File: src/rtl/fifo_write_arbiter.sv
// Round-robin arbiter sharing one synchronous FIFO write port among NUM_REQ
// valid/ready producers, granting bursts of up to MAX_BURST beats.
module fifo_write_arbiter #(
   parameter int unsigned NUM_REQ    = 4,
   parameter int unsigned DATA_WIDTH = 16,
   parameter int unsigned MAX_BURST  = 4,
   localparam int unsigned GW = (NUM_REQ > 2) ? $clog2(NUM_REQ) : 1
) (
   input  logic                          clk,
   input  logic                          reset,
   input  logic [NUM_REQ-1:0]            req_valid,
   input  logic [NUM_REQ*DATA_WIDTH-1:0] req_data,
   output logic [NUM_REQ-1:0]            req_ready,
   input  logic                          fifo_full,
   output logic                          fifo_write_en,
   output logic [DATA_WIDTH-1:0]         fifo_data_in,
   output logic                          grant_valid,
   output logic [GW-1:0]                 grant_id
);

   localparam int unsigned BW = (MAX_BURST > 2) ? $clog2(MAX_BURST) : 1;

   typedef enum logic {IDLE, GRANT} state_t;

   state_t                  state;
   logic [GW-1:0]           owner;
   logic [GW-1:0]           rr_ptr;
   logic [BW-1:0]           burst_cnt;

   logic [NUM_REQ-1:0]      rot;
   logic [GW-1:0]           pick;
   logic                    any_req;
   int unsigned             pick_sum;
   logic                    owner_valid;
   logic [DATA_WIDTH-1:0]   owner_data;
   logic                    accept;
   logic                    burst_last;
   logic [GW-1:0]           next_rr;

   // Rotate requests so bit 0 is rr_ptr, then take the lowest set bit
   always_comb begin
      rot      = NUM_REQ'({req_valid, req_valid} >> rr_ptr);
      any_req  = 1'b0;
      pick_sum = 0;
      pick     = '0;
      for (int unsigned j = 0; j < NUM_REQ; j++) begin
         if (!any_req && rot[j]) begin
            any_req  = 1'b1;
            pick_sum = 32'(rr_ptr) + j;
            if (pick_sum >= NUM_REQ) begin
               pick_sum = pick_sum - NUM_REQ;
            end
         end
      end
      pick = GW'(pick_sum);
   end

   // Owner's valid bit and data slice
   always_comb begin
      owner_valid = 1'b0;
      owner_data  = '0;
      for (int unsigned i = 0; i < NUM_REQ; i++) begin
         if (owner == GW'(i)) begin
            owner_valid = req_valid[i];
            owner_data  = req_data[i*DATA_WIDTH +: DATA_WIDTH];
         end
      end
   end

   assign accept     = !reset && (state == GRANT) && owner_valid && !fifo_full;
   assign burst_last = (burst_cnt == BW'(MAX_BURST - 1));
   assign next_rr    = (owner == GW'(NUM_REQ - 1)) ? '0 : owner + GW'(1);

   always_comb begin
      req_ready = '0;
      for (int unsigned i = 0; i < NUM_REQ; i++) begin
         req_ready[i] = accept && (owner == GW'(i));
      end
   end

   assign fifo_write_en = accept;
   assign grant_valid   = !reset && (state == GRANT);
   assign grant_id      = grant_valid ? owner : '0;
   assign fifo_data_in  = grant_valid ? owner_data : '0;

   // Grant FSM: a full FIFO stalls the owner indefinitely; a dropped valid releases
   always_ff @(posedge clk) begin
      if (reset) begin
         state     <= IDLE;
         owner     <= '0;
         rr_ptr    <= '0;
         burst_cnt <= '0;
      end else begin
         case (state)
            IDLE: begin
               if (any_req) begin
                  owner     <= pick;
                  burst_cnt <= '0;
                  state     <= GRANT;
               end
            end
            GRANT: begin
               if (!owner_valid || (accept && burst_last)) begin
                  state     <= IDLE;
                  rr_ptr    <= next_rr;
                  burst_cnt <= '0;
               end else if (accept) begin
                  burst_cnt <= burst_cnt + BW'(1);
               end
            end
            default: state <= IDLE;
         endcase
      end
   end

endmodule

File: config.mk
export PLATFORM = ihp-sg13g2
export DESIGN_NAME = fifo_write_arbiter
export DESIGN_NICKNAME = d
export VERILOG_FILES = /design/src/rtl/fifo_write_arbiter.sv
export SDC_FILE = /design/constraint.sdc
export NUM_CORES = 1
export LEC_CHECK = 0
export CAP_MARGIN = 20
export CORE_AREA = 18 18 81 84
export DETAILED_ROUTE_END_ITERATION = 12
export DIE_AREA = 0 0 99 102
export DONT_BUFFER_PORTS = 1
export PLACE_DENSITY = 0.68
export SYNTH_ARGS = -nofsm -noshare
export SYNTH_HDL_FRONTEND = slang
export SYNTH_SLANG_ARGS = --single-unit
File: constraint.sdc
create_clock -name clk -period 1.3 [get_ports clk]
set_input_delay 0 -clock clk [delete_from_list [all_inputs] [get_ports clk]]
set_output_delay 0 -clock clk [all_outputs]
set_load 0.005 [all_outputs]
==> out/results.txt, run 1 <==
Mean area per synthesized cell: 16.5 µm²
Max-slew headroom: 0.852
Worst-margin pin slew: 0.371 ns
Worst path max stage delay: 0.35 ns
Pwr Density: 376 mW/mm²
Initial DRT Pass Iterations: 4
Post-synthesis cell count: 105
Initial antenna violation count: 0
Die Y-Extent: 102 µm
GRT Total Usage: 0.0612
Hold Vio Cnt, Final: 0
Vias in the first global route: 856
Fmax: 823 MHz
Slew Limit Fails: 0
First-pass GRT wire length: 6700 µm
Post-CTS Hold Fix Bufs: 1
Final #Nets: 189
Mapped cell area: 0.00173 mm²
Max-cap violations: 0
Netlist cell types: 23
Total Negative Setup Slacks: 0 ns
Pre-CTS setup slack: 0.233 ns
Global route overflow: 0
Crit end category: primary output
Synthesis-stage register bit count: 7
Deepest clock path buffer count: 2
Clock Tree Root: buf_2
CP cell instances: buf_1, mux4_1, and2_1
Post-layout worst setup margin: 0.0845 ns
Wl on Metal2: 2730 µm
Core Rows: 17
Maximum vdd drop: 1.58 mV
Tap Count: 0
Clock skew: 0.00616 ns
H-tree depth: 1
CTS Buf Count: 3
Worst skew pair latency: 0.15 ns
Pwr Total: 0.677 mW
GP Congestion: 0.512
Max FO, Critical Path: 8
HP Class: input port to register
Number of routed nets with antenna violations: 0
Sequential cell area fraction in the yosys report: 0.198
Total number of vias: 841
WP data required: 1.30 ns
Post-CTS Setup Bufs: 0
Max-fanout violation count: 0
Initial drt markers: 31
Vias/cell: 7.19
Kind of critical path: register to primary output
Synth warn: 1
Boundary Pins: 95
Final min period: 1.22 ns
CTS tree: built
CTS Sinks: 7
Leakage: 144 nW
Worst-path clk slew: 0.05 ns
Metal3 wire length: 1990 µm
DR WL Metal4: 48 µm
CORE AREA: 0.00401 mm²
Total Die Area: 0.0101 mm²
PostCTS Resize Cnt: 0
Layout Area Growth over Synthesis: 3.98%
Critical path arrival: 1.22 ns
# setup viols final: 0
Post-route DRC: 0
Largest net degree at the start of global routing: 9
CP max stage cell: buf_1
Layout cell share with drive strength beyond 1: 0.0427
Crit path launch type: register
Final WL: 4770 µm
# diodes: 0
Final Cycle Share: 0.935
Routed WL per cell: 40.7 µm
Die width: 99 µm
Port Buffers: 0
RSZ-0062 raised after global routing: false
Status: finished, final reports clean
Initial Util: 0.432
DP HPWL: 4240 µm
sequential cells by signal, summed over array words and instances (netlist names):
name       cells
burst_cnt      2
owner          2
rr_ptr         2
state          1
worst max-delay path, delay by kind of cell (launching register included):
| kind | cells | cell delay, ns |
|---|---|---|
| buffers and inverters | 1 | 0.35 |
| DFF | 1 | 0.28 |
| muxes | 1 | 0.33 |
| and+or+nand+nor | 1 | 0.10 |
worst paths after layout:
kind	start	depth (start not counted)	to	slack (ns)
max	owner[1]$_SDFFE_PP0P_	3	fifo_data_in[15]	0.08
min	fifo_full	3	burst_cnt[0]$_SDFFE_PP0P_	0.004
max reg2reg	owner[0]$_SDFFE_PP0P_	4	burst_cnt[1]$_SDFFE_PP0P_	0.21
min reg2reg	burst_cnt[1]$_SDFFE_PP0P_	2	burst_cnt[1]$_SDFFE_PP0P_	0.30
routing by layer:
| metal | global-route usage | part of all wire | vias to the layer above |
|---|---|---|---|
| Metal2 | 0.162 | 0.57 | 400 |
| Metal4 | 0 | 0.010 | 0 |
| Metal1 | - | - | 429 |
| Metal3 | 0.0899 | 0.42 | 12 |
| Metal5 | 0 | 0 | - |
cell usage in the layout (no fill, tap or decap), drive strengths merged:
cell / count
nand3: 3
nor2: 9
nor4: 4
and2: 18
dlygate4sd3: 1
nor2b: 1
buf: 12
inv: 8
a21oi: 11
a221oi: 2
nand2: 3
o21ai: 2
dfrbpq: 7
nand2b: 2
or2: 2
and3: 1
nand3b: 3
mux4: 17
nor3: 4
tiehi: 7
report_power, final:
part           internal, mW  total (mW)  switching (mW)
registers             0.312       0.328          0.0164
clock network        0.0478      0.0964          0.0485
logic                 0.153       0.252          0.0994
layout make-up:
class,instances,area [µm²]
inverters,7,39.9
tie cells,7,50.8
fillers,248,2210
flip-flops and latches,7,343
repair buffers,10,81.6
multi-input cells,82,1250
clock buffers,3,27.2
clock inverters,1,5.44
metrics by stage:
stage / area, µm² / utilization / hold slack [ns] / std cells
floorplan: 1770 / - / 0.127 / 111
global placement: 1750 / 0.437 / 0.0402 / 112
detailed placement: 1750 / 0.437 / 0.0393 / 112
CTS: 1800 / 0.449 / 0.00430 / 117
global route: 1800 / 0.449 / 0.0171 / 117
finish: 1800 / 0.449 / 0.00425 / 117
cell families (layout without fill, tap and decap cells):
family,count (synthesis),in the layout,synth area share
AO/OA/AOI/OAI,15,15,0.0849
buffers and inverters,15,21,0.0744
flip-flops,7,7,0.198
multiplexers,17,17,0.374
other,1,7,0.00419
AND/OR/NAND/NOR,50,50,0.264
cell usage after synthesis (all sizes together):
master	count	area share
nand2b	2	0.010
nor2b	1	0.0052
dfrbpq	7	0.20
tiehi	1	0.0042
a21oi	11	0.058
mux4	17	0.37
nor4	4	0.025
nand2	3	0.013
or2	2	0.010
and2	18	0.094
buf	8	0.051
nor3	4	0.021
o21ai	2	0.010
and3	1	0.0073
nand3b	3	0.022
nor2	9	0.040
a221oi	2	0.017
inv	7	0.023
nand3	3	0.016
Power figures use the tool's default switching activity.
==> run 2, diff against run 1 <==
--- a/config.mk
+++ b/config.mk
@@ -6,11 +6,10 @@
 export NUM_CORES = 1
 export LEC_CHECK = 0
 export CAP_MARGIN = 20
-export CORE_AREA = 18 18 81 84
+export CORE_UTILIZATION = 31
 export DETAILED_ROUTE_END_ITERATION = 12
-export DIE_AREA = 0 0 99 102
 export DONT_BUFFER_PORTS = 1
-export PLACE_DENSITY = 0.68
+export PLACE_DENSITY = 0.53
 export SYNTH_ARGS = -nofsm -noshare
 export SYNTH_HDL_FRONTEND = slang
 export SYNTH_SLANG_ARGS = --single-unit
==> out/results.txt, run 2 (same netlist as run 1, synthesis figures left out) <==
Total number of vias: 843
Hold Slack: 0.0303 ns
CP max stage cell: dfrbpq_1
First-pass GRT wire length: 7010 µm
Worst skew pair latency: 0.16 ns
Final Cycle Share: 0.877
Worst path max stage delay: 0.27 ns
HP Class: input port to register
Commonest non-fill, non-tap cell in the layout: and2_1
Final WL: 4920 µm
Layout cell share with drive strength beyond 1: 0.0424
Max-slew headroom: 0.875
Initial Util: 0.324
Deepest clock path buffer count: 2
GP Congestion: 0.632
Worst-path clk slew: 0.03 ns
Maximum vdd drop: 1.75 mV
WP data required: 1.30 ns
Max-fanout violation count: 0
Total net switching power: 0.165 mW
P_int: 0.553 mW
Largest registers: burst_cnt: 2 flops, owner: 2 flops, rr_ptr: 2 flops
Fmax: 877 MHz
Max-cap violations: 0
Vias/cell: 7.14
Port Buffers: 0
Pre-CTS setup slack: 0.238 ns
CP cell instances: buf_1, buf_1, mux4_1, and2_1
Initial DRT Pass Iterations: 4
Worst-margin pin slew: 0.312 ns
CTS Buf Count: 3
Top cell family by delay on the critical path: buffers and inverters
Die width: 110 µm
Max FO, Critical Path: 7
Number of routed nets with antenna violations: 0
Clock Tree Root: buf_4
Post-CTS Setup Bufs: 0
Boundary Pins: 95
Hold Vio Cnt, Final: 0
Initial drt markers: 68
H-tree depth: 1
CP most frequent cell: buf_1
Clock group share of total power: 0.192
CTS tree: built
CORE AREA: 0.00534 mm²
Most frequent cells in the layout: 18 x and2_1, 17 x mux4_1, 11 x a21oi_1, 9 x buf_1, 8 x nor2_1
Layout Area Growth over Synthesis: 5.87%
Final min period: 1.14 ns
Reg power frac: 0.458
GRT Total Usage: 0.0543
Combinational share of power: 0.350
CTS Sinks: 7
Clock skew: 0.00153 ns
Routed WL per cell: 41.7 µm
PostCTS Resize Cnt: 0
Critical path arrival: 1.14 ns
Final Core Density: 0.343
Tap Count: 0
# diodes: 0
Vias in the first global route: 842
Switching part of the total power: 0.230
Post-CTS Hold Fix Bufs: 2
Leakage: 224 nW
Global route overflow: 0
RSZ-0062 raised after global routing: false
Final #Nets: 190
Buf/Inv on CP: 2
Crit end category: primary output
Pwr Density: 392 mW/mm²
Post-layout worst setup margin: 0.160 ns
# setup viols final: 0
Pwr Total: 0.719 mW
Slew Limit Fails: 0
Largest net degree at the start of global routing: 9
Total Die Area: 0.0120 mm²
Core Rows: 19
Total Negative Setup Slacks: 0 ns
Fillers: 359
DP HPWL: 4400 µm
Kind of critical path: register to primary output
Die Y-Extent: 110 µm
Post-route DRC: 0
Initial antenna violation count: 0
Crit path launch type: register
Status: finished, final reports clean
==> run 2: cell count changes in the layout (fill, tap and decap cells not counted) <==
cell and change:
buf_2 -3, dlygate4sd3_1 +1, buf_4 +3
==> run 2: metal layers <==
metal,track usage,wire (µm)
Metal5,0,0
Metal4,0,37
Metal3,0.0899,2360
Metal2,0.133,2520
==> run 2: power groups by stage <==
stage	clock [mW]	sequential [mW]	combinational [mW]
final	0.138	0.329	0.251
after global routing	0.152	0.333	0.271
after CTS	0.143	0.330	0.253
after detailed placement	0	0.333	0.248
after global placement	0	0.331	0.246
after floorplan	0	0.324	0.233
==> run 2: cell type report <==
type                            count  area, µm²  share of cell area
Clock buffer                        3       43.5              0.0238
Multi-Input combinational cell     82       1250               0.683
Clock inverter                      1       5.44             0.00297
Timing Repair Buffer               11       98.0              0.0535
Sequential cell                     7        343               0.187
Tie cell                            7       50.8              0.0277
Inverter                            7       39.9              0.0218
==> run 2: per-stage QoR <==
step,instances,cell area [µm²]
6_report,118,1830
5_1_grt,118,1830
3_3_place_gp,112,1750
4_1_cts,118,1830
3_5_place_dp,112,1750
2_1_floorplan,111,1770
==> run 2: final timing paths <==
| kind | startpoint | cells after the start | slack (ns) | endpoint |
|---|---|---|---|---|
| worst min-delay path | req_valid[3] | 4 | 0.03 | owner[0]$_SDFFE_PP0P_ |
| worst max register to register | owner[0]$_SDFFE_PP0P_ | 4 | 0.20 | rr_ptr[1]$_SDFFE_PP0P_ |
| worst max-delay path | owner[0]$_SDFFE_PP0P_ | 4 | 0.16 | fifo_data_in[14] |
| worst min register to register | burst_cnt[1]$_SDFFE_PP0P_ | 2 | 0.30 | burst_cnt[1]$_SDFFE_PP0P_ |
==> run 2: worst min-delay path, stage by stage <==
cell and delay [ns]:
a21oi_1 0.04, nor4_1 0.05, a21oi_1 0.05, nor2_1 0.03
==> run 3, diff against run 2 <==
==> constraint.sdc (replaced) <==
create_clock -name clk -period 1.16 [get_ports clk]
set_input_delay 0 -clock clk [delete_from_list [all_inputs] [get_ports clk]]
set_output_delay 0 -clock clk [all_outputs]
set_load 0.005 [all_outputs]
==> out/results.txt, run 3 (same netlist as run 1, synthesis figures left out) <==
Status: finished, final reports clean
HP Class: input port to register
CTS Buf Count: 3
Kind of critical path: register to primary output
Worst-path clk slew: 0.04 ns
Hold Vio Cnt, Final: 0
Port Buffers: 0
Most frequent cells in the layout: 18 x and2_1, 17 x mux4_1, 11 x a21oi_1, 8 x nor2_1, 8 x buf_1
GRT Total Usage: 0.0535
Top cell family by delay on the critical path: buffers and inverters
Fillers: 368
Vias/cell: 6.98
Commonest non-fill, non-tap cell in the layout: and2_1
Largest registers: burst_cnt: 2 flops, owner: 2 flops, rr_ptr: 2 flops
Max-cap violations: 0
Combinational share of power: 0.359
Max FO, Critical Path: 8
Initial drt markers: 52
Final #Nets: 192
Initial Util: 0.324
Pwr Density: 437 mW/mm²
Initial antenna violation count: 0
Critical path arrival: 1.11 ns
P_int: 0.624 mW
Placed insts: 114
Crit path launch type: register
Number of routed nets with antenna violations: 0
CORE AREA: 0.00534 mm²
Switching part of the total power: 0.230
Clock Tree Root: buf_4
Deepest clock path buffer count: 2
Tap Count: 0
Worst-margin pin slew: 0.232 ns
Maximum vdd drop: 2.48 mV
RSZ-0062 raised after global routing: true
Buf/Inv on CP: 2
Largest net degree at the start of global routing: 9
CP max stage cell: mux4_1
Total Die Area: 0.0120 mm²
Clock skew: 0.00165 ns
Non-filler cells, final: 120
Vias in the first global route: 839
WP data required: 1.16 ns
Crit end category: primary output
Routed WL per cell: 40.8 µm
Final WL: 4890 µm
Pre-CTS setup slack: 0.167 ns
First-pass GRT wire length: 6960 µm
# diodes: 0
Max-slew headroom: 0.908
Layout Area Growth over Synthesis: 7.02%
Area of the multi-input gates: 0.00125 mm²
Reg power frac: 0.448
Post-route DRC: 0
Initial DRT Pass Iterations: 4
Die width: 110 µm
Die Y-Extent: 110 µm
Worst skew pair latency: 0.16 ns
Worst path max stage delay: 0.29 ns
Post-CTS Setup Bufs: 0
Core Rows: 19
Total net switching power: 0.186 mW
Layout cell share with drive strength beyond 1: 0.0667
Max-fanout violation count: 0
Leakage: 222 nW
Final Cycle Share: 0.961
Boundary Pins: 95
Global route overflow: 0
DP HPWL: 4350 µm
Total number of vias: 838
Hold Slack: 0.0331 ns
Post-layout worst setup margin: 0.0454 ns
GP Congestion: 0.624
FF+latch area: 343 µm²
Final min period: 1.11 ns
Clock group share of total power: 0.192
Slew Limit Fails: 0
Fmax: 897 MHz
Final Core Density: 0.347
CP cell instances: buf_2, buf_1, mux4_1, and2_1
# setup viols final: 0
H-tree depth: 1
CTS tree: built
CTS Sinks: 7
[run 3: routing by layer]
| metal | wire [µm] | global-route usage | part of all wire |
|---|---|---|---|
| Metal2 | 2440 | 0.129 | 0.50 |
| Metal5 | 0 | 0 | 0 |
| Metal4 | 83 | 0 | 0.017 |
| Metal3 | 2370 | 0.0896 | 0.48 |
[run 3: power groups by stage]
| stage | Combinational, mW | Sequential, mW | Clock (mW) |
|---|---|---|---|
| floorplan | 0.261 | 0.363 | 0 |
| global placement | 0.281 | 0.366 | 0 |
| detailed placement | 0.286 | 0.367 | 0 |
| CTS | 0.292 | 0.363 | 0.161 |
| global route | 0.314 | 0.366 | 0.173 |
| finish | 0.291 | 0.363 | 0.156 |
[run 3: final timing paths]
| path | startpoint | end | slack (ns) | cells past startpoint |
|---|---|---|---|---|
| worst max-delay path | owner[1]$_SDFFE_PP0P_ | fifo_data_in[9] | 0.05 | 4 |
| worst min-delay path | req_valid[3] | owner[0]$_SDFFE_PP0P_ | 0.03 | 4 |
| worst max register to register | owner[0]$_SDFFE_PP0P_ | rr_ptr[0]$_SDFFE_PP0P_ | 0.16 | 4 |
| worst min register to register | burst_cnt[1]$_SDFFE_PP0P_ | burst_cnt[1]$_SDFFE_PP0P_ | 0.30 | 2 |
[run 3: final cells by class]
class / count / area share
multi-input combinational: 82 / 0.676
sequential: 7 / 0.185
timing repair buffer: 13 / 0.0637
tie: 7 / 0.0274
clock buffer: 3 / 0.0235
inverter: 7 / 0.0215
clock inverter: 1 / 0.00294
[run 3: what timing repair did]
item	in CTS	in global routing
gates resized for setup	1	1
endpoints found under the hold margin	7	0
setup endpoints to repair	8	11
hold buffers	2	0
gates cloned	0	0
[run 3: tightest hold or removal path, stage by stage]
cell     delay (ns)
a21oi_1        0.04
nor4_1         0.05
a21oi_1        0.05
nor2_1         0.03
[run 3: metrics by stage]
stage,area [µm²],power (mW),setup TNS [ns]
floorplan,1770,0.624,0
finish,1850,0.810,0
CTS,1850,0.817,0
global route,1850,0.853,-0.329
detailed placement,1770,0.652,0
global placement,1770,0.647,0
